Note: the PDK is modified. The flow below ran on IHP SG13G2 with a modified .lib file, in which the cells' delays, pin capacitances and power were randomly rescaled. The results are therefore not those of the original IHP SG13G2. The other PDK files (.lef, .gds, wire RC) are unchanged.

<file path="src/rtl/operand_fetch.sv">
// Issue stage between decode and execute: scoreboard hazard stall, register file
// read requests on two channels, same-cycle writeback forwarding, valid/ready to execute.
module operand_fetch #(
    parameter int XLEN = 32,
    parameter int XCNT = 32,
    parameter int PW   = 32,
    localparam int AW  = $clog2(XCNT)
) (
    input  logic            CLK,
    input  logic            RSTN,
    input  logic            ID_VALID,
    output logic            ID_READY,
    input  logic [AW-1:0]   ID_RS1,
    input  logic [AW-1:0]   ID_RS2,
    input  logic [AW-1:0]   ID_RD,
    input  logic            ID_USE_RS1,
    input  logic            ID_USE_RS2,
    input  logic            ID_WRITES_RD,
    input  logic [PW-1:0]   ID_PAYLOAD,
    output logic [AW-1:0]   RCH1_IDX,
    output logic [AW-1:0]   RCH2_IDX,
    output logic            RCH1_REQ,
    output logic            RCH2_REQ,
    input  logic [XLEN-1:0] RCH1_VAL,
    input  logic [XLEN-1:0] RCH2_VAL,
    input  logic            WB_VALID,
    input  logic [AW-1:0]   WB_IDX,
    input  logic [XLEN-1:0] WB_VAL,
    output logic            EX_VALID,
    input  logic            EX_READY,
    output logic [XLEN-1:0] EX_OP1,
    output logic [XLEN-1:0] EX_OP2,
    output logic [AW-1:0]   EX_RD,
    output logic            EX_WRITES_RD,
    output logic [PW-1:0]   EX_PAYLOAD,
    output logic [XCNT-1:0] SB_BUSY
);

    localparam logic [1:0] S_IDLE  = 2'd0;
    localparam logic [1:0] S_STALL = 2'd1;
    localparam logic [1:0] S_READ  = 2'd2;
    localparam logic [1:0] S_HOLD  = 2'd3;

    localparam logic [XCNT-1:0] ONE_HOT0 = {{(XCNT-1){1'b0}}, 1'b1};

    logic [1:0]      state;
    logic [AW-1:0]   rs1_q, rs2_q, rd_q;
    logic            use_rs1_q, use_rs2_q, writes_rd_q;
    logic [PW-1:0]   payload_q;
    logic            fwd1_valid, fwd2_valid;
    logic [XLEN-1:0] fwd1_val, fwd2_val;
    logic [XCNT-1:0] busy;

    logic            src1_live, src2_live, dst_live;
    logic [XCNT-1:0] wb_mask, set_mask, busy_eff;
    logic            hazard, issue;

    assign src1_live = use_rs1_q && (rs1_q != '0);
    assign src2_live = use_rs2_q && (rs2_q != '0);
    assign dst_live  = writes_rd_q && (rd_q != '0);

    assign wb_mask  = WB_VALID ? (ONE_HOT0 << WB_IDX) : '0;
    assign set_mask = (state == S_READ && dst_live) ? (ONE_HOT0 << rd_q) : '0;

    // A register being written back this cycle no longer blocks issue.
    assign busy_eff = busy & ~wb_mask;

    assign hazard = (src1_live && busy_eff[rs1_q]) ||
                    (src2_live && busy_eff[rs2_q]) ||
                    (dst_live  && busy_eff[rd_q]);

    assign issue = (state == S_STALL) && !hazard;

    assign ID_READY = (state == S_IDLE);
    assign RCH1_IDX = rs1_q;
    assign RCH2_IDX = rs2_q;
    assign RCH1_REQ = RSTN && issue && src1_live;
    assign RCH2_REQ = RSTN && issue && src2_live;
    assign SB_BUSY  = busy;

    // Scoreboard: clears from writeback, set from READ; set wins on collision.
    always_ff @(posedge CLK) begin
        if (!RSTN) begin
            busy <= '0;
        end else begin
            busy <= ((busy & ~wb_mask) | set_mask) & ~ONE_HOT0;
        end
    end

    always_ff @(posedge CLK) begin
        if (!RSTN) begin
            state        <= S_IDLE;
            rs1_q        <= '0;
            rs2_q        <= '0;
            rd_q         <= '0;
            use_rs1_q    <= 1'b0;
            use_rs2_q    <= 1'b0;
            writes_rd_q  <= 1'b0;
            payload_q    <= '0;
            fwd1_valid   <= 1'b0;
            fwd2_valid   <= 1'b0;
            fwd1_val     <= '0;
            fwd2_val     <= '0;
            EX_VALID     <= 1'b0;
            EX_OP1       <= '0;
            EX_OP2       <= '0;
            EX_RD        <= '0;
            EX_WRITES_RD <= 1'b0;
            EX_PAYLOAD   <= '0;
        end else begin
            case (state)
                S_IDLE: begin
                    if (ID_VALID) begin
                        rs1_q       <= ID_RS1;
                        rs2_q       <= ID_RS2;
                        rd_q        <= ID_RD;
                        use_rs1_q   <= ID_USE_RS1;
                        use_rs2_q   <= ID_USE_RS2;
                        writes_rd_q <= ID_WRITES_RD;
                        payload_q   <= ID_PAYLOAD;
                        fwd1_valid  <= 1'b0;
                        fwd2_valid  <= 1'b0;
                        state       <= S_STALL;
                    end
                end
                S_STALL: begin
                    // The read returns pre-write contents, so a writeback in the
                    // issue cycle must be captured here instead.
                    if (issue) begin
                        if (src1_live && WB_VALID && WB_IDX == rs1_q) begin
                            fwd1_valid <= 1'b1;
                            fwd1_val   <= WB_VAL;
                        end
                        if (src2_live && WB_VALID && WB_IDX == rs2_q) begin
                            fwd2_valid <= 1'b1;
                            fwd2_val   <= WB_VAL;
                        end
                        state <= S_READ;
                    end
                end
                S_READ: begin
                    EX_OP1       <= !src1_live ? '0 : (fwd1_valid ? fwd1_val : RCH1_VAL);
                    EX_OP2       <= !src2_live ? '0 : (fwd2_valid ? fwd2_val : RCH2_VAL);
                    EX_RD        <= rd_q;
                    EX_WRITES_RD <= writes_rd_q;
                    EX_PAYLOAD   <= payload_q;
                    EX_VALID     <= 1'b1;
                    state        <= S_HOLD;
                end
                default: begin
                    if (EX_READY) begin
                        EX_VALID <= 1'b0;
                        state    <= S_IDLE;
                    end
                end
            endcase
        end
    end

endmodule

</file>
<file path="config.mk">
export PLATFORM = ihp-sg13g2
export DESIGN_NAME = operand_fetch
export DESIGN_NICKNAME = d
export VERILOG_FILES = /design/src/rtl/operand_fetch.sv
export SDC_FILE = /design/constraint.sdc
export NUM_CORES = 1
export LEC_CHECK = 0
export BUFFER_PORTS_ARGS = -buffer_cell sg13g2_buf_2
export CAP_MARGIN = 0
export CORE_MARGIN = 20
export CORE_UTILIZATION = 60
export CTS_CLUSTER_SIZE = 5
export DETAILED_ROUTE_END_ITERATION = 8
export GPL_TIMING_DRIVEN = 0
export LIB_FILES = /design/modified/sg13g2_stdcell_typ_1p20V_25C.lib
export PLACE_DENSITY = 0.88
export SKIP_CTS_REPAIR_TIMING = 1
export SYNTH_ARGS = -nofsm -noshare
export SYNTH_HDL_FRONTEND = slang
export SYNTH_SLANG_ARGS = --single-unit
</file>
<file path="constraint.sdc">
create_clock -name CLK -period 3.4 [get_ports CLK]
set_input_delay 0.68 -clock CLK [delete_from_list [all_inputs] [get_ports CLK]]
set_output_delay 0.68 -clock CLK [all_outputs]
set_load 0.005 [all_outputs]
</file>
<file path="ihp-sg13g2_excerpts/config.mk">
# From ihp-sg13g2/config.mk (excerpt)
# A value set with ?= is a default, which the design's own settings replace.
export DONT_USE_CELLS += \
sg13g2_lgcp_1 \
sg13g2_sighold \
sg13g2_slgcp_1 \
sg13g2_dfrbp_2
export IO_PLACER_V ?= Metal2
export IO_PLACER_H ?= Metal3
export MIN_ROUTING_LAYER    ?= Metal2
export MAX_ROUTING_LAYER    ?= Metal5
</file>
<file path="ihp-sg13g2_excerpts/tech.lef">
# From ihp-sg13g2/lef/sg13g2_tech.lef (excerpt)
LAYER Metal1
  TYPE ROUTING ;
  DIRECTION HORIZONTAL ;
  PITCH 0.42 ;
  WIDTH 0.16 ;
END Metal1
LAYER Metal2
  TYPE ROUTING ;
  DIRECTION VERTICAL ;
  PITCH 0.48 ;
  WIDTH 0.20 ;
END Metal2
LAYER Metal3
  TYPE ROUTING ;
  DIRECTION HORIZONTAL ;
  PITCH 0.42 ;
  WIDTH 0.20 ;
END Metal3
LAYER Metal4
  TYPE ROUTING ;
  DIRECTION VERTICAL ;
  PITCH 0.48 ;
  WIDTH 0.20 ;
END Metal4
LAYER Metal5
  TYPE ROUTING ;
  DIRECTION HORIZONTAL ;
  PITCH 0.42 ;
  WIDTH 0.20 ;
END Metal5
# From ihp-sg13g2/lef/sg13g2_stdcell.lef (excerpt)
SITE CoreSite
  CLASS CORE ;
  SIZE 0.48 BY 3.78 ;
END CoreSite
</file>
<file path="ihp-sg13g2_excerpts/setRC.tcl">
# From ihp-sg13g2/setRC.tcl (excerpt)
# Resistance in kohm and capacitance in pF, per um of wire. Final timing uses extracted values instead.
set_layer_rc -layer Metal2 -resistance 2.53519E-03 -capacitance 1.69121E-04
set_layer_rc -layer Metal3 -resistance 1.54329E-03 -capacitance 1.82832E-04
set_layer_rc -layer Metal4 -resistance 6.31424E-04 -capacitance 1.66454E-04
set_layer_rc -layer Metal5 -resistance 6.84051E-04 -capacitance 8.57431E-05
set_wire_rc -signal -resistance 2.07259E-03 -capacitance 1.73072E-04
set_wire_rc -clock -resistance 2.48603E-03 -capacitance 1.44812E-04
</file>
<file path="ihp-sg13g2_excerpts/modified/cells.lib">
/* modified .lib (not the original values) */
/* An excerpt, not the whole library; the values are the modified ones that the flow read. Cells:
   for some kinds of gate, the type with the most instances after synthesis of run 1. Some cells of
   the worst setup path after layout of run 1 are included. Some of that path's arcs have their
   delay table, with only the index points near the path's slews and loads. Where several tables fit
   an arc's edges, the slowest sets its delay; tables that set no delay on this path are left out.
   The other tables are samples, cut to their first index points. Everything else is left out. */
/* /design/modified/sg13g2_stdcell_typ_1p20V_25C.lib (modified) */
library (sg13g2_stdcell_typ_1p20V_25C) {
  delay_model : table_lookup;
  capacitive_load_unit (1,pf);
  leakage_power_unit : "1pW";
  time_unit : "1ns";
  voltage_unit : "1V";
  nom_voltage : 1.2;
  power_lut_template (POWER_7x7ds1) {
    variable_1 : input_transition_time;
    variable_2 : total_output_net_capacitance;
  }
  lu_table_template (TIMING_DELAY_7x7ds1) {
    variable_1 : input_net_transition;
    variable_2 : total_output_net_capacitance;
  }
  power_lut_template (passive_POWER_7x1ds1) {
    variable_1 : input_transition_time;
  }
  cell (sg13g2_a21oi_1) {
    area : 9.072;
    cell_leakage_power : 103.029;
    pin (Y) {
      direction : "output";
      function : "!((A1*A2)+B1)";
      max_capacitance : 0.3;
      internal_power () {
        related_pin : "B1";
        rise_power (POWER_7x7ds1) {
          index_1 ("0.0186, 0.0966");
          index_2 ("0.001, 0.0234, 0.039");
          values ( \
            "0.00251345, 0.00301494, 0.00296867", \
            "0.00244683, 0.00273601, 0.00278984" \
          );
        }
      }
    }
    pin (A1) {
      direction : "input";
      capacitance : 0.00268239;
      rise_capacitance : 0.00265747;
      fall_capacitance : 0.00270731;
    }
    pin (A2) {
      direction : "input";
      capacitance : 0.00271405;
      rise_capacitance : 0.00275528;
      fall_capacitance : 0.00267281;
    }
    pin (B1) {
      direction : "input";
      capacitance : 0.00256168;
      rise_capacitance : 0.00262443;
      fall_capacitance : 0.00249893;
    }
  }
  cell (sg13g2_a221oi_1) {
    area : 14.5152;
    pin (Y) {
      direction : "output";
      function : "!((A1*A2)+(B1*B2)+C1)";
      max_capacitance : 0.3;
      timing () {
        related_pin : "A1";
        timing_sense : negative_unate;
        timing_type : combinational;
        when : "(A2 * !B1 * !B2 * !C1)";
        cell_fall (TIMING_DELAY_7x7ds1) {
          index_1 ("0.174, 0.3294, 0.6408");
          index_2 ("0.001, 0.0234, 0.039");
          values ( \
            "0.101664, 0.211139, 0.273204", \
            "0.134056, 0.268016, 0.338983", \
            "0.179796, 0.354392, 0.442104" \
          );
        }
      }
    }
    pin (A1) {
      direction : "input";
      capacitance : 0.00264023;
      rise_capacitance : 0.00261771;
      fall_capacitance : 0.00266275;
    }
    pin (A2) {
      direction : "input";
      capacitance : 0.0026722;
      rise_capacitance : 0.00271518;
      fall_capacitance : 0.00262923;
    }
    pin (B1) {
      direction : "input";
      capacitance : 0.00260283;
      rise_capacitance : 0.00259543;
      fall_capacitance : 0.00261024;
    }
    pin (B2) {
      direction : "input";
      capacitance : 0.00268833;
      rise_capacitance : 0.00274587;
      fall_capacitance : 0.00263079;
    }
    pin (C1) {
      direction : "input";
      capacitance : 0.00254175;
      rise_capacitance : 0.0026107;
      fall_capacitance : 0.0024728;
    }
  }
  cell (sg13g2_and2_1) {
    area : 9.072;
    cell_leakage_power : 112.84;
    pin (X) {
      direction : "output";
      function : "(A*B)";
      max_capacitance : 0.3;
      timing () {
        related_pin : "A";
        timing_sense : positive_unate;
        timing_type : combinational;
        cell_rise (TIMING_DELAY_7x7ds1) {
          index_1 ("0.0186, 0.0966");
          index_2 ("0.001, 0.0234, 0.039");
          values ( \
            "0.0550269, 0.112118, 0.148392", \
            "0.0817444, 0.139643, 0.175854" \
          );
        }
      }
    }
    pin (A) {
      direction : "input";
      capacitance : 0.00205947;
      rise_capacitance : 0.00206094;
      fall_capacitance : 0.002058;
    }
    pin (B) {
      direction : "input";
      capacitance : 0.00205426;
      rise_capacitance : 0.0020975;
      fall_capacitance : 0.00201102;
    }
  }
  cell (sg13g2_buf_1) {
    area : 7.2576;
    cell_leakage_power : 90.4599;
    pin (X) {
      direction : "output";
      function : "A";
      max_capacitance : 0.3;
      timing () {
        related_pin : "A";
        timing_sense : positive_unate;
        timing_type : combinational;
        cell_rise (TIMING_DELAY_7x7ds1) {
          index_1 ("0.0186, 0.0966, 0.174");
          index_2 ("0.0234, 0.039, 0.0648");
          values ( \
            "0.0957114, 0.13188, 0.19158", \
            "0.123859, 0.160086, 0.219693", \
            "0.141747, 0.177905, 0.237612" \
          );
        }
      }
    }
    pin (A) {
      direction : "input";
      capacitance : 0.00208232;
      rise_capacitance : 0.00210931;
      fall_capacitance : 0.00205533;
    }
  }
  cell (sg13g2_buf_2) {
    area : 9.072;
    pin (X) {
      direction : "output";
      function : "A";
      max_capacitance : 0.6;
      timing () {
        related_pin : "A";
        timing_sense : positive_unate;
        timing_type : combinational;
        cell_rise (TIMING_DELAY_7x7ds1) {
          index_1 ("0.0186, 0.0966, 0.174, 0.3294");
          index_2 ("0.001, 0.0468");
          values ( \
            "0.0465367, 0.104748", \
            "0.077612, 0.13672", \
            "0.0977184, 0.158056", \
            "0.126817, 0.190665" \
          );
        }
      }
    }
    pin (A) {
      direction : "input";
      capacitance : 0.00240972;
      rise_capacitance : 0.00244996;
      fall_capacitance : 0.00236948;
    }
  }
  cell (sg13g2_dfrbpq_1) {
    area : 48.9888;
    cell_leakage_power : 413.518;
    pin (Q) {
      direction : "output";
      function : "IQ";
      max_capacitance : 0.3;
      timing () {
        related_pin : "CLK";
        timing_sense : non_unate;
        timing_type : rising_edge;
        cell_rise (TIMING_DELAY_7x7ds1) {
          index_1 ("0.0186, 0.0966, 0.174");
          index_2 ("0.001, 0.0234");
          values ( \
            "0.15006, 0.212694", \
            "0.186128, 0.249314", \
            "0.21077, 0.27384" \
          );
        }
      }
    }
    pin (CLK) {
      direction : "input";
      capacitance : 0.00213265;
      rise_capacitance : 0.0022864;
      fall_capacitance : 0.00195328;
      internal_power () {
        rise_power (passive_POWER_7x1ds1) {
          index_1 ("0.0186, 0.0966");
          values ( \
            "0.0178958, 0.01727" \
          );
        }
      }
    }
    pin (D) {
      direction : "input";
      capacitance : 0.00109311;
      rise_capacitance : 0.00108534;
      fall_capacitance : 0.00110088;
    }
    pin (RESET_B) {
      direction : "input";
      capacitance : 0.00391673;
      rise_capacitance : 0.00392437;
      fall_capacitance : 0.00391035;
    }
    ff (IQ,IQN) {
      clear : "RESET_B'";
      clocked_on : "CLK";
      next_state : "D";
    }
  }
  cell (sg13g2_inv_1) {
    area : 5.4432;
    cell_leakage_power : 29.6115;
    pin (Y) {
      direction : "output";
      function : "!(A)";
      max_capacitance : 0.3;
      timing () {
        related_pin : "A";
        timing_sense : negative_unate;
        timing_type : combinational;
        cell_rise (TIMING_DELAY_7x7ds1) {
          index_1 ("0.0186, 0.0966, 0.174");
          index_2 ("0.001, 0.0234");
          values ( \
            "0.0240607, 0.0993294", \
            "0.0466051, 0.149033", \
            "0.0578674, 0.188405" \
          );
        }
      }
    }
    pin (A) {
      direction : "input";
      capacitance : 0.00260938;
      rise_capacitance : 0.00265647;
      fall_capacitance : 0.0025623;
    }
  }
  cell (sg13g2_mux2_1) {
    area : 18.144;
    cell_leakage_power : 147.803;
    pin (X) {
      direction : "output";
      function : "(!S*A0)+(S*A1)";
      max_capacitance : 0.3;
      timing () {
        related_pin : "A0";
        timing_sense : positive_unate;
        timing_type : combinational;
        cell_rise (TIMING_DELAY_7x7ds1) {
          index_1 ("0.0186, 0.0966");
          index_2 ("0.001, 0.0234, 0.039");
          values ( \
            "0.0839835, 0.159055, 0.206242", \
            "0.121735, 0.19716, 0.24445" \
          );
        }
      }
      internal_power () {
        related_pin : "S";
        rise_power (POWER_7x7ds1) {
          index_1 ("0.0186, 0.0966, 0.174");
          index_2 ("0.001, 0.0234");
          values ( \
            "0.0109829, 0.0114434", \
            "0.0108724, 0.0113095", \
            "0.0108346, 0.0111861" \
          );
        }
      }
    }
    pin (A0) {
      direction : "input";
      capacitance : 0.00216883;
      rise_capacitance : 0.00220195;
      fall_capacitance : 0.0021357;
    }
    pin (A1) {
      direction : "input";
      capacitance : 0.00225;
      rise_capacitance : 0.00228298;
      fall_capacitance : 0.00221701;
    }
    pin (S) {
      direction : "input";
      capacitance : 0.00393924;
      rise_capacitance : 0.00397534;
      fall_capacitance : 0.00390314;
    }
  }
  cell (sg13g2_nand2_1) {
    area : 7.2576;
    cell_leakage_power : 77.9958;
    pin (Y) {
      direction : "output";
      function : "!(A*B)";
      max_capacitance : 0.3;
    }
    pin (A) {
      direction : "input";
      capacitance : 0.00245304;
      rise_capacitance : 0.00248849;
      fall_capacitance : 0.00241759;
    }
    pin (B) {
      direction : "input";
      capacitance : 0.0025314;
      rise_capacitance : 0.00263163;
      fall_capacitance : 0.00243117;
    }
  }
  cell (sg13g2_nand4_1) {
    area : 10.8864;
    pin (Y) {
      direction : "output";
      function : "!(A*B*C*D)";
      max_capacitance : 0.3;
      timing () {
        related_pin : "B";
        timing_sense : negative_unate;
        timing_type : combinational;
        cell_rise (TIMING_DELAY_7x7ds1) {
          index_1 ("0.174, 0.3294");
          index_2 ("0.001, 0.0234, 0.039");
          values ( \
            "0.101603, 0.232458, 0.298044", \
            "0.128953, 0.306455, 0.387858" \
          );
        }
      }
    }
    pin (A) {
      direction : "input";
      capacitance : 0.00244038;
      rise_capacitance : 0.0024671;
      fall_capacitance : 0.00241364;
    }
    pin (B) {
      direction : "input";
      capacitance : 0.00255879;
      rise_capacitance : 0.00264093;
      fall_capacitance : 0.00247664;
    }
    pin (C) {
      direction : "input";
      capacitance : 0.00257471;
      rise_capacitance : 0.00266766;
      fall_capacitance : 0.00248176;
    }
    pin (D) {
      direction : "input";
      capacitance : 0.00254944;
      rise_capacitance : 0.00265308;
      fall_capacitance : 0.00244581;
    }
  }
  cell (sg13g2_nor2_1) {
    area : 7.2576;
    cell_leakage_power : 47.2664;
    pin (Y) {
      direction : "output";
      function : "!(A+B)";
      max_capacitance : 0.3;
    }
    pin (A) {
      direction : "input";
      capacitance : 0.00228051;
      rise_capacitance : 0.00225914;
      fall_capacitance : 0.00230189;
    }
    pin (B) {
      direction : "input";
      capacitance : 0.00218929;
      rise_capacitance : 0.00224458;
      fall_capacitance : 0.00213401;
    }
  }
  cell (sg13g2_nor4_2) {
    area : 21.7728;
    pin (Y) {
      direction : "output";
      function : "!(A+B+C+D)";
      max_capacitance : 0.6;
      timing () {
        related_pin : "D";
        timing_sense : negative_unate;
        timing_type : combinational;
        cell_rise (TIMING_DELAY_7x7ds1) {
          index_1 ("0.174, 0.3294, 0.6408");
          index_2 ("0.001, 0.0468");
          values ( \
            "0.134689, 0.506758", \
            "0.166938, 0.581003", \
            "0.21427, 0.713744" \
          );
        }
      }
    }
    pin (A) {
      direction : "input";
      capacitance : 0.00431916;
      rise_capacitance : 0.00426926;
      fall_capacitance : 0.00436905;
    }
    pin (B) {
      direction : "input";
      capacitance : 0.00428787;
      rise_capacitance : 0.00427486;
      fall_capacitance : 0.00430088;
    }
    pin (C) {
      direction : "input";
      capacitance : 0.00425404;
      rise_capacitance : 0.00427511;
      fall_capacitance : 0.00423298;
    }
    pin (D) {
      direction : "input";
      capacitance : 0.00415048;
      rise_capacitance : 0.00428901;
      fall_capacitance : 0.00401194;
    }
  }
  cell (sg13g2_o21ai_1) {
    area : 9.072;
    cell_leakage_power : 107.644;
    pin (Y) {
      direction : "output";
      function : "!((A1+A2)*B1)";
      max_capacitance : 0.3;
      timing () {
        related_pin : "A1";
        timing_sense : negative_unate;
        timing_type : combinational;
        cell_rise (TIMING_DELAY_7x7ds1) {
          index_1 ("0.0186, 0.0966, 0.174");
          index_2 ("0.001, 0.0234, 0.039");
          values ( \
            "0.0528048, 0.176665, 0.261477", \
            "0.0753252, 0.202265, 0.287301", \
            "0.0899684, 0.224174, 0.309521" \
          );
        }
      }
    }
    pin (A1) {
      direction : "input";
      capacitance : 0.00306811;
      rise_capacitance : 0.0031524;
      fall_capacitance : 0.00298382;
    }
    pin (A2) {
      direction : "input";
      capacitance : 0.00303995;
      rise_capacitance : 0.00321006;
      fall_capacitance : 0.00286983;
    }
    pin (B1) {
      direction : "input";
      capacitance : 0.00292076;
      rise_capacitance : 0.00300265;
      fall_capacitance : 0.00283887;
    }
  }
  cell (sg13g2_or2_1) {
    area : 9.072;
    cell_leakage_power : 80.4265;
    pin (X) {
      direction : "output";
      function : "(A+B)";
      max_capacitance : 0.3;
    }
    pin (A) {
      direction : "input";
      capacitance : 0.00160469;
      rise_capacitance : 0.00159855;
      fall_capacitance : 0.00161082;
    }
    pin (B) {
      direction : "input";
      capacitance : 0.00149313;
      rise_capacitance : 0.00152682;
      fall_capacitance : 0.00145943;
    }
  }
  cell (sg13g2_or3_1) {
    area : 12.7008;
    pin (X) {
      direction : "output";
      function : "(A+B+C)";
      max_capacitance : 0.3;
      timing () {
        related_pin : "B";
        timing_sense : positive_unate;
        timing_type : combinational;
        cell_fall (TIMING_DELAY_7x7ds1) {
          index_1 ("0.0186, 0.0966, 0.174");
          index_2 ("0.001, 0.0234");
          values ( \
            "0.101205, 0.160444", \
            "0.123455, 0.182906", \
            "0.139964, 0.200665" \
          );
        }
      }
    }
    pin (A) {
      direction : "input";
      capacitance : 0.00168625;
      rise_capacitance : 0.00169313;
      fall_capacitance : 0.00167938;
    }
    pin (B) {
      direction : "input";
      capacitance : 0.00164296;
      rise_capacitance : 0.00166685;
      fall_capacitance : 0.00161907;
    }
    pin (C) {
      direction : "input";
      capacitance : 0.001562;
      rise_capacitance : 0.0016246;
      fall_capacitance : 0.00149941;
    }
  }
  cell (sg13g2_tiehi) {
    area : 7.2576;
    cell_leakage_power : 47.0335;
    pin (L_HI) {
      direction : "output";
      function : "1";
    }
  }
  cell (sg13g2_xor2_1) {
    area : 14.5152;
    cell_leakage_power : 149.702;
    pin (X) {
      direction : "output";
      function : "(A^B)";
      max_capacitance : 0.3;
      timing () {
        related_pin : "A";
        timing_sense : non_unate;
        timing_type : combinational;
        cell_rise (TIMING_DELAY_7x7ds1) {
          index_1 ("0.0186, 0.0966, 0.174");
          index_2 ("0.001, 0.0234, 0.039");
          values ( \
            "0.0534408, 0.173507, 0.25574", \
            "0.079479, 0.203628, 0.286129", \
            "0.0954135, 0.228983, 0.312175" \
          );
        }
      }
    }
    pin (A) {
      direction : "input";
      capacitance : 0.00574527;
      rise_capacitance : 0.00581365;
      fall_capacitance : 0.00567688;
    }
    pin (B) {
      direction : "input";
      capacitance : 0.00513561;
      rise_capacitance : 0.00521677;
      fall_capacitance : 0.00505445;
    }
  }
}
</file>
Results with the modified .lib:
Word level (Yosys, flattened, before mapping)
Cells that the tools add are included.
- bitwise gates (word level): 4
- reductions and logical operators: 33
- shift operators: 2
- equality and inequality tests: 8
- order comparisons: 3
- mux-type cells: 25
- operators with widths (cell ; number):
    $mux W32 ; 6
    $shl A1 B5 Y32 const A ; 2
    $and A32 B32 Y32 ; 1
    $not A32 Y32 ; 1
    $or A32 B32 Y32 ; 1
    $lt A5 B6 Y1 const B ; 3
    $bmux W1 S5 ; 3
    $logic_and A1 B1 Y1 ; 15
    $reduce_bool A5 Y1 ; 3
    $eq A5 B5 Y1 ; 2
    $mux W1 ; 9
    $reduce_and A3 Y1 ; 3
    $reduce_and A4 Y1 ; 2
    $mux W2 ; 3
    $pmux W1 S2 ; 3
    $pmux W2 S3 ; 1
    $ne A2 B1 Y1 const B ; 2
    $ne A2 B2 Y1 const B ; 2
    $reduce_and A2 Y1 ; 2
    $reduce_bool A2 Y1 ; 2
    $reduce_bool A4 Y1 ; 1
    $eq A2 B1 Y1 const B ; 1
    $eq A2 B2 Y1 const B ; 1
    $logic_not A2 Y1 ; 1
    4 further kinds ; 5
- input port bits: 156
- output and inout bits: 148
- bits in registers: 253
- logic and storage cells: 95

Logic depth before layout (Yosys ltp)
Gate-level depths: netlist of run 1.
- depth in word-level cells: 13
- mapped depth: 13
- mapped depth without buffers: 8

Worst setup path before layout of run 1
Ideal clock, no wire load.
- kind: input to output
- start: in WB_IDX[1]
- end: out RCH1_REQ
- buffers on the path: 3
- cell stages on the path: 11
- required time: 2.720 ns
- arrival time: 1.908 ns
- slack: 0.812 ns
- path through: buf_16 > nor2b_2 > buf_8 > nand4_1 > a22oi_1 > nor3_1 > nor4_2 > a221oi_1 > or3_1 > buf_1 > nor3_1
- longest elaborated chain between the ends: 13
- elaborated cells between the ends (all ways): 19
- those cells by class: shift: 1; mux: 7; bitwise: 2; reduce/logical: 9
- ends and longest elaborated chain (element ; RTL line ; source):
    from (decl) ; 27 ; input logic [AW-1:0] WB_IDX,
    $shl A1 B5 Y32 (*) ; 62 ; assign wb_mask = WB_VALID ? (ONE_HOT0 << WB_IDX) : '0;
    $mux W32 (*) ; 62 ;
    $not A32 Y32 (*) ; 66 ; assign busy_eff = busy & ~wb_mask;
    $and A32 B32 Y32 (*) ; 66 ;
    $bmux W1 S5 (on tied branches) ; 68, 69 ;
    $mux W1 (on tied branches) ; 68, 69 ;
    $logic_and A1 B1 Y1 (on tied branches) ; 68, 69 ;
    $logic_or A1 B1 Y1 ; 68 ; assign hazard = (src1_live && busy_eff[rs1_q]) ||
    $logic_or A1 B1 Y1 (*) ; 69 ; (src2_live && busy_eff[rs2_q]) ||
    $logic_not A1 Y1 (*) ; 72 ; assign issue = (state == S_STALL) && !hazard;
    $logic_and A1 B1 Y1 (*) ; 72 ;
    $logic_and A1 B1 Y1 (*) (2 in series) ; 77 ; assign RCH1_REQ = RSTN && issue && src1_live;
    to (decl) ; 22 ; output logic RCH1_REQ,
Mark *: on every way between the ends. The rest lies on a longest branch, timed or not. The select of a mux whose other input is x is not followed.

Worst setup path in the final report of run 1
- start: in WB_IDX[2]
- end: out RCH1_REQ
The elaborated chain is that of the path after synthesis.

Use of the excerpt's cells after synthesis of run 1
- instances and area (cell type ; number ; total area (µm²)):
    dfrbpq_1 ; 252 ; 12345.2
    a21oi_1 ; 226 ; 2050.3
    nand2_1 ; 157 ; 1139.4
    nor2_1 ; 137 ; 994.3
    and2_1 ; 129 ; 1170.3
    buf_1 ; 110 ; 798.3
    mux2_1 ; 68 ; 1233.8
    nand4_1 ; 22 ; 239.5
    o21ai_1 ; 14 ; 127.0
    inv_1 ; 12 ; 65.3
    a221oi_1 ; 7 ; 101.6
    buf_2 ; 7 ; 63.5
    xor2_1 ; 6 ; 87.1
    or2_1 ; 3 ; 27.2
    nor4_2 ; 2 ; 43.5
    or3_1 ; 2 ; 25.4
    tiehi ; 1 ; 7.3
    other types (22) ; 360 ; 4105.7
    total ; 1515 ; 24624.7

Slew, load and delay along the final worst setup path of run 1
With extracted wires. A load is pins plus wire; the timer also models wire resistance, so a delay can differ from the table's value at that load.
- kind: input to output
- input arrival: 0.6800 ns
- arc by arc (cell type ; arc ; transitions ; wire delay to the input (ns) ; input transition (ns) ; load (pF) ; arc delay (ns) ; arrival at the output (ns)):
    buf_2 ; A -> X ; rise -> rise ; 0.0001 ; 0.0002 ; 0.0192 ; 0.0622 ; 0.7423
    buf_16 ; A -> X ; rise -> rise ; 0.0001 ; 0.0402 ; 0.0207 ; 0.0583 ; 0.8008
    buf_1 ; A -> X ; rise -> rise ; 0.0000 ; 0.0167 ; 0.0423 ; 0.1381 ; 0.9389
    nor2b_2 ; B_N -> Y ; rise -> rise ; 0.0015 ; 0.1472 ; 0.0153 ; 0.2264 ; 1.1667
    nand3_1 ; A -> Y ; rise -> fall ; 0.0001 ; 0.1175 ; 0.0136 ; 0.2138 ; 1.3807
    nand4_1 ; B -> Y ; fall -> rise ; 0.0000 ; 0.1901 ; 0.0056 ; 0.1326 ; 1.5133
    nand4_1 ; D -> Y ; rise -> fall ; 0.0001 ; 0.0978 ; 0.0092 ; 0.2348 ; 1.7482
    nor4_2 ; D -> Y ; fall -> rise ; 0.0002 ; 0.1860 ; 0.0081 ; 0.1950 ; 1.9434
    a221oi_1 ; A1 -> Y ; rise -> fall ; 0.0002 ; 0.1872 ; 0.0133 ; 0.1657 ; 2.1092
    or3_1 ; B -> X ; fall -> fall ; 0.0002 ; 0.1294 ; 0.0027 ; 0.1350 ; 2.2445
    buf_1 ; A -> X ; fall -> fall ; 0.0000 ; 0.0273 ; 0.0243 ; 0.0941 ; 2.3386
    nor3_2 ; C -> Y ; fall -> rise ; 0.0005 ; 0.0676 ; 0.0173 ; 0.1754 ; 2.5145
    buf_2 ; A -> X ; rise -> rise ; 0.0006 ; 0.1878 ; 0.0078 ; 0.1093 ; 2.6244
- arrival time: 2.6245 ns
- required time: 2.7200 ns
- slack: 0.0955 ns

Results with the modified .lib:
==> out/qor.csv, run 1 <==
metric;value;unit
Iteration-0 DRC Markers;1282;
Synth warnings;1;
Vias/cell;6.27;
Starting Density;62.0;%
# port buffers;297;
Netlist cell types;39;
share of layout cells above drive strength 1;18.4;%
hold crit path type;flop to flop;
worst skew pair latency;260;ps
Fillers;1471;
WL Metal2;35.0;mm
most common cell after layout, fill and taps aside;buf_2;
Final Hold Viols;0;
ys flop type;dfrbpq_1;
Seq cells post-synth;252;
DRC;0;
Worst Path Max Fanout;8;
Setup Skew;10.5;ps
Reg-to-Reg Start;rd_q[0];
Mean Syn Cell Area;16.3;µm²
Critical Path Sink Type;output pin;
CP required;2720;ps
IR drop worst, VDD;6.41;mV
Storage cell area;12300;µm²
sequential fraction of the synthesis area;50.1;%
Critical Path Source Type;input port;
Synth Instances;1515;
synthesis-to-finish area growth;33.2;%
Antenna Violating Nets Remaining;0;
CTS tree;done;
final core occ;82.6;%
Lkg Pwr;565;nW
Clock Sinks;252;
root buf cell;buf_8;
total track usage;15.9;%
DP Wirelength;55.8;mm
Final TNS setup;0;ps
number of global-route vias before repair;13900;
vias after detailed routing;14100;
I/O Pins;304;
Tot Pwr;12.1;mW
Min-Delay Path Depth;2;
Final setup viols;0;
max-slew violations;0;
largest net degree at the start of global routing;11;
Setup CP Type;input port to output pin;
Max-cap violations;0;
fin nets;2400;
shortest period the worst path allows;3300;ps
Pwr Density;369;nW/µm²
CTS buffer count;60;
Worst-Margin Slew;391;ps
DR WL Metal4;6.87;mm
Die Y;243;µm
initial antenna violation count;0;
CTS Buffer Depth;3;
R2R depth;15;
first-pass GRT wire length;107;mm
Final Cycle Share;97.2;%
first drt pass iteration count;5;
slowest stage delay, CP;230;ps
Post-Syn Area;24600;µm²
CP arrival;2620;ps
post-synthesis xor/xnor area fraction;0.589;%
site row count;52;
largest family of logic cells by synthesized area;simple AND/OR/NAND/NOR gates;
Compound-Gate Fraction of Synth Area;11.7;%
drt total wl;72.9;mm
CP max stage cell;nor2b_2;
routability cong.;0.583;
die area;58900;µm²
DR WL Metal3;30.3;mm
Slew Limit Headroom;84.4;%
core area;39700;µm²
# H-tree levels;3;
run status;finished clean;
max-fanout violation count;0;
TAP cells;0;
Avg WL per Cell;32.4;µm
hold_sp;EX_OP1[29];
Register-to-Register Setup Slack;690;ps
multi-input logic area;10600;µm²
worst path cell trace;buf_2 > buf_16 > buf_1 > nor2b_2 > nand3_1 > nand4_1 > nand4_1 > nor4_2 > a221oi_1 > or3_1 > buf_1 > nor3_2 > buf_2;
total congestion overflow;0;
crit path from;WB_IDX[2];
achievable frequency;303;MHz
Clock transition at path regs;20;ps
Worst Hold Endpoint;EX_OP1[29];
post-synthesis mux area share;5.63;%
most frequent cells in the layout;304 x buf_2, 252 x dfrbpq_1, 252 x tiehi;
die width;243;µm
Worst R2R End;fwd2_val[9];
Simple-Gate Fraction of Synth Area;24.9;%
diode count;0;
## synth_stat cells, drive strengths merged (8+ instances only)
| cell type | n | area (µm²) |
|---|---|---|
| nor2b | 86 | 795 |
| mux2 | 68 | 1230 |
| inv | 13 | 76.2 |
| nand2b | 12 | 109 |
| dfrbpq | 252 | 12300 |
| and2 | 131 | 1190 |
| nand3 | 106 | 962 |
| o21ai | 14 | 127 |
| a22oi | 56 | 608 |
| buf | 145 | 1650 |
| a21oi | 226 | 2050 |
| nor3 | 43 | 390 |
| nand4 | 22 | 240 |
| nand2 | 158 | 1150 |
| nor2 | 139 | 1020 |
| nor4 | 8 | 109 |
## per-stage QoR
step	cells	worst slack [ps]	hold slack [ps]	cell area, µm²
2_1_floorplan	1766	812	266	26400
3_3_place_gp	2063	171	271	29100
3_5_place_dp	2177	22.4	279	30000
4_1_cts	2243	3.24	285	32700
5_1_grt	2248	-37.7	301	32800
6_report	2248	95.5	287	32800
## registers in the layout, indices dropped and copies added (netlist names), 31 cells and up
name,count
EX_OP1,32
EX_OP2,32
EX_PAYLOAD,32
SB_BUSY,31
fwd1_val,32
fwd2_val,32
payload_q,32
## critical path, delay by kind of cell
family / cells / cell delay, ps
compound gates: 1 / 170
buf+inv: 5 / 460
simple gates: 7 / 1320
## power by group
group / internal, mW / switching, mW
clock: 2.77 / 0.985
sequential: 6.88 / 0.0701
combinational: 0.536 / 0.860
total: 10.2 / 1.92
## cell families (layout without fill, tap and decap cells)
| family | after synthesis | count (layout) |
|---|---|---|
| buffers and inverters | 158 | 640 |
| xor gates and xnor gates | 10 | 10 |
| AOI/OAI and AO/OA | 303 | 303 |
| DFF | 252 | 252 |
| muxes | 72 | 72 |
| and+or+nand+nor | 718 | 718 |
| other | 2 | 253 |
## routing by layer
layer   track usage [%]  part of all wire [%]
Metal4             2.09                   9.4
Metal5            0.207                  0.93
Metal2             39.9                    48
Metal3             23.5                    42
## worst max path at each step
stage	cells past startpoint	endpoint	slack [ps]
floorplan	11	RCH1_REQ	810
global placement	13	RCH1_REQ	170
detailed placement	14	RCH1_REQ	20
CTS	13	RCH1_REQ	3
global route	13	RCH1_REQ	-40
finish	13	RCH1_REQ	100
## final cells by class
class | instances | area share [%]
tie cells | 253 | 5.60
inverters | 13 | 0.232
multi-input cells | 1103 | 32.2
repair buffers | 416 | 10.8
flip-flops and latches | 252 | 37.6
clock buffers | 66 | 8.46
plain buffers | 145 | 5.03
Note: power is estimated with default switching activity, not from simulation.
==> run 2: changes to the inputs <==
--- a/config.mk
+++ b/config.mk
@@ -7,7 +7,7 @@
 export LEC_CHECK = 0
 export BUFFER_PORTS_ARGS = -buffer_cell sg13g2_buf_2
 export CAP_MARGIN = 0
-export CORE_MARGIN = 20
+export CORE_MARGIN = 24
 export CORE_UTILIZATION = 60
 export CTS_CLUSTER_SIZE = 5
 export DETAILED_ROUTE_END_ITERATION = 8
Results with the modified .lib:
==> out/qor.csv, run 2 (synthesized netlist as in run 1, its figures left out) <==
metric;value;unit
site row count;52;
share of layout cells above drive strength 1;18.4;%
most frequent cells in the layout;304 x buf_2, 252 x dfrbpq_1, 252 x tiehi;
CTS buffer count;60;
DR WL Metal3;31.7;mm
number of global-route vias before repair;14000;
run status;finished clean;
fin nets;2400;
first drt pass iteration count;5;
power share of the sequential group;57.4;%
core area;39800;µm²
Sw Share;15.8;%
vias after detailed routing;14200;
clock share of power;31.0;%
synthesis-to-finish area growth;33.2;%
Final Cycle Share;97.1;%
Critical Path Sink Type;output pin;
routability cong.;0.592;
slowest stage delay, CP;240;ps
R2R depth;14;
Setup Skew;8.72;ps
combinational power share;11.6;%
DP Wirelength;56.6;mm
max-fanout violation count;0;
root buf cell;buf_8;
Reg-to-Reg Start;rd_q[0];
Cell Area, Placed;30000;µm²
Register-to-Register Setup Slack;800;ps
Vias/cell;6.34;
Lkg Pwr;582;nW
drt total wl;74.5;mm
# port buffers;297;
TAP cells;0;
Finished Cell Area;32800;µm²
Slew Limit Headroom;84.2;%
CP required;2720;ps
DRC;0;
net switching power;1.92;mW
Setup CP Type;input port to output pin;
Final TNS setup;0;ps
hold_sp;payload_q[15];
Int Pwr;10.2;mW
WL Metal2;34.4;mm
diode count;0;
Max-cap violations;0;
Final Hold Viols;0;
total track usage;15.3;%
worst skew pair latency;260;ps
worst path cell trace;buf_2 > buf_16 > buf_1 > and3_1 > buf_1 > nand3_1 > and2_1 > mux4_1 > a221oi_1 > a22oi_1 > or3_1 > buf_1 > nor3_2 > buf_2;
RSZ-0062 raised after global routing;no;
# H-tree levels;3;
Tot Pwr;12.1;mW
shortest period the worst path allows;3300;ps
Worst path most repeated cell;buf_1;
die area;62800;µm²
Pwr Density;369;nW/µm²
Worst Hold Endpoint;EX_PAYLOAD[15];
Antenna Violating Nets Remaining;0;
Avg WL per Cell;33.2;µm
largest net degree at the start of global routing;9;
Worst Path Max Fanout;8;
Iteration-0 DRC Markers;1299;
Die Y;251;µm
total congestion overflow;0;
hold crit path type;flop to flop;
Final setup viols;0;
final hold slack;283;ps
Critical Path Source Type;input port;
Starting Density;61.9;%
IR drop worst, VDD;6.61;mV
most common cell after layout, fill and taps aside;buf_2;
achievable frequency;303;MHz
first-pass GRT wire length;109;mm
Worst R2R End;fwd2_val[18];
DR WL Metal4;7.92;mm
max-slew violations;0;
Min-Delay Path Depth;2;
die width;251;µm
I/O Pins;304;
CP arrival;2620;ps
Clock transition at path regs;20;ps
CTS Buffer Depth;3;
CTS tree;done;
CP max stage cell;nand3_1;
Clock Sinks;252;
Worst-Margin Slew;395;ps
initial antenna violation count;0;
-- run 2: cell counts in the layout (fill, tap and decap cells not counted) --
No cell type changed its count.
-- run 2: worst max-delay path, delay by kind of cell --
| family | cells | cell delay, ps |
|---|---|---|
| AO/OA/AOI/OAI | 2 | 330 |
| multiplexers | 1 | 240 |
| AND/OR/NAND/NOR | 5 | 780 |
| buffers and inverters | 6 | 590 |
-- run 2: power groups by stage --
stage / Combinational [mW] / Sequential, mW / Clock (mW)
final: 1.41 / 6.95 / 3.75
after detailed placement: 1.33 / 6.98 / 0
after global placement: 1.17 / 6.97 / 0
after CTS: 1.36 / 6.94 / 3.74
after floorplan: 0.747 / 6.96 / 0
after global routing: 1.53 / 6.96 / 3.86
-- run 2: layer usage --
metal / track usage, % / share of wire [%] / up-vias
Metal3: 23.3 / 43 / 1047
Metal4: 2.44 / 11 / 73
Metal5: 0.0940 / 0.72 / -
Metal2: 37.1 / 46 / 6528
Metal1: - / - / 6601
-- run 2: cell type report --
class / instances / area [µm²]
buffer: 145 / 1650
clock buffer: 66 / 2780
fill: 1379 / 7020
inverter: 13 / 76.2
multi-input combinational: 1103 / 10600
sequential: 252 / 12300
tie: 253 / 1840
timing repair buffer: 416 / 3560
-- run 2: worst max-delay path by stage --
stage,startpoint,to,cells after the start
global route,WB_VALID,RCH1_REQ,14
global placement,WB_VALID,RCH1_REQ,12
CTS,WB_IDX[2],RCH1_REQ,14
detailed placement,WB_IDX[1],RCH1_REQ,13
floorplan,WB_IDX[1],RCH1_REQ,11
finish,WB_IDX[2],RCH2_REQ,14
-- run 2: per-stage QoR --
step | cells | setup slack (ps) | utilization [%]
final | 2248 | 100 | 82.4
after CTS | 2244 | 66.1 | 82.3
after detailed placement | 2178 | 115 | 75.3
after global routing | 2248 | 25.3 | 82.4
after floorplan | 1766 | 812 | -
after global placement | 2063 | 211 | 73.2
==> run 3: changes to the inputs <==
--- a/config.mk
+++ b/config.mk
@@ -7,13 +7,14 @@
 export LEC_CHECK = 0
 export BUFFER_PORTS_ARGS = -buffer_cell sg13g2_buf_2
 export CAP_MARGIN = 0
+export CORE_ASPECT_RATIO = 0.6
 export CORE_MARGIN = 24
-export CORE_UTILIZATION = 60
+export CORE_UTILIZATION = 50
 export CTS_CLUSTER_SIZE = 5
 export DETAILED_ROUTE_END_ITERATION = 8
 export GPL_TIMING_DRIVEN = 0
 export LIB_FILES = /design/modified/sg13g2_stdcell_typ_1p20V_25C.lib
-export PLACE_DENSITY = 0.88
+export PLACE_DENSITY = 0.75
 export SKIP_CTS_REPAIR_TIMING = 1
 export SYNTH_ARGS = -nofsm -noshare
 export SYNTH_HDL_FRONTEND = slang
Results with the modified .lib:
==> out/qor.csv, run 3 (synthesized netlist as in run 1, its figures left out) <==
metric;value;unit
slowest stage delay, CP;290;ps
max-fanout violation count;0;
cell family with most CP delay;simple AND/OR/NAND/NOR gates;
WL Metal2;34.4;mm
Max-cap violations;0;
first-pass GRT wire length;109;mm
Avg WL per Cell;33.9;µm
first drt pass iteration count;5;
power share of the sequential group;56.0;%
largest net degree at the start of global routing;9;
clock share of power;32.3;%
final core occ;69.3;%
Finished Cell Area;33000;µm²
Worst path most repeated cell;nand4_1;
Worst Path Max Fanout;8;
Clock transition at path regs;20;ps
CTS Buffer Depth;3;
# port buffers;297;
RSZ-0062 raised after global routing;no;
site row count;44;
IR drop worst, VDD;6.35;mV
share of layout cells above drive strength 1;18.3;%
Final TNS setup;0;ps
diode count;0;
Worst-Margin Slew;355;ps
Int Pwr;10.4;mW
initial antenna violation count;0;
synthesis-to-finish area growth;33.9;%
hold crit path type;flop to flop;
Pwr Density;376;nW/µm²
worst path cell trace;buf_16 > buf_1 > nor2b_2 > buf_8 > nand4_1 > nand3_1 > nand4_1 > nand4_1 > a22oi_1 > or3_1 > buf_1 > nor3_1 > buf_2;
vias after detailed routing;13400;
number of global-route vias before repair;13700;
Final Hold Viols;0;
final hold slack;283;ps
DR WL Metal4;3.63;mm
DR WL Metal3;36.4;mm
Clock Sinks;252;
fin nets;2399;
achievable frequency;304;MHz
Die Y;220;µm
die area;73600;µm²
Lkg Pwr;925;nW
run status;finished clean;
Worst Path Buf+Inv;5;
most common cell after layout, fill and taps aside;buf_2;
Final Cycle Share;96.8;%
Setup Skew;7.84;ps
CP required;2720;ps
routability cong.;0.607;
# H-tree levels;3;
drt total wl;76.2;mm
total congestion overflow;0;
total track usage;13.2;%
max-slew violations;0;
core area;47600;µm²
DRC;0;
Final setup viols;0;
Critical Path Sink Type;output pin;
Cell Area, Placed;30000;µm²
Antenna Violating Nets Remaining;0;
worst skew pair latency;220;ps
Iteration-0 DRC Markers;878;
TAP cells;0;
CP max stage cell;nand4_1;
Fillers;2265;
die width;335;µm
net switching power;1.99;mW
Register-to-Register Setup Slack;690;ps
Vias/cell;5.97;
placed cells;2178;
CP arrival;2610;ps
Setup CP Type;input port to output pin;
most frequent cells in the layout;304 x buf_2, 252 x dfrbpq_1, 252 x tiehi;
I/O Pins;304;
CTS buffer count;60;
combinational power share;11.7;%
DP Wirelength;63.2;mm
shortest period the worst path allows;3290;ps
Sw Share;16.0;%
Layout Cells excl Fill;2247;
Critical Path Source Type;input port;
Slew Limit Headroom;85.8;%
CTS tree;done;
Starting Density;51.8;%
root buf cell;buf_16;
run 3: changes by cell type in the layout (fill, tap and decap cells not counted), sizes merged:
cell / before / now
buf: 627 / 626
run 3: area by class of cell:
| class | count | area [µm²] | area share [%] |
|---|---|---|---|
| Clock buffer | 66 | 2970 | 9.01 |
| Multi-Input combinational cell | 1103 | 10500 | 32.0 |
| Inverter | 13 | 76.2 | 0.231 |
| Tie cell | 253 | 1840 | 5.57 |
| Sequential cell | 252 | 12300 | 37.4 |
| Buffer | 145 | 1650 | 5.01 |
| Timing Repair Buffer | 415 | 3550 | 10.8 |
run 3: power groups by stage:
stage          clock network [mW]  logic, mW  registers [mW]
2_1_floorplan                   0      0.747            6.96
3_3_place_gp                    0       1.21            6.97
3_5_place_dp                    0       1.39            6.98
4_1_cts                      4.00       1.41            6.94
5_1_grt                      4.13       1.56            6.95
6_report                     4.01       1.45            6.94
run 3: per-layer routing:
| layer | share of wire (%) | up-vias | global-route usage (%) |
|---|---|---|---|
| Metal1 | - | 6564 | - |
| Metal2 | 45 | 6121 | 28.3 |
| Metal3 | 48 | 623 | 23.7 |
| Metal4 | 4.8 | 107 | 0.327 |
| Metal5 | 2.4 | - | 0.755 |
run 3: path summary, 6_finish.rpt:
path                 startpoint  depth (start not counted)              to
setup / recovery      WB_IDX[1]                         13        RCH2_REQ
hold / removal    payload_q[27]                          2  EX_PAYLOAD[27]
setup reg to reg        rd_q[0]                         14    fwd2_val[10]
hold reg to reg   payload_q[27]                          2  EX_PAYLOAD[27]
run 3: per-stage QoR:
stage / total power, mW / worst slack (ps)
after global placement: 8.18 / 362
final: 12.4 / 109
after global routing: 12.6 / 0.395
after CTS: 12.4 / 187
after detailed placement: 8.37 / 197
after floorplan: 7.71 / 812
run 3: tightest hold or removal path, delay by kind of cell, from the launching register on:
family	cells	cell delay (ps)
DFF	1	160
and+or+nand+nor	1	40
AOI/OAI and AO/OA	1	40
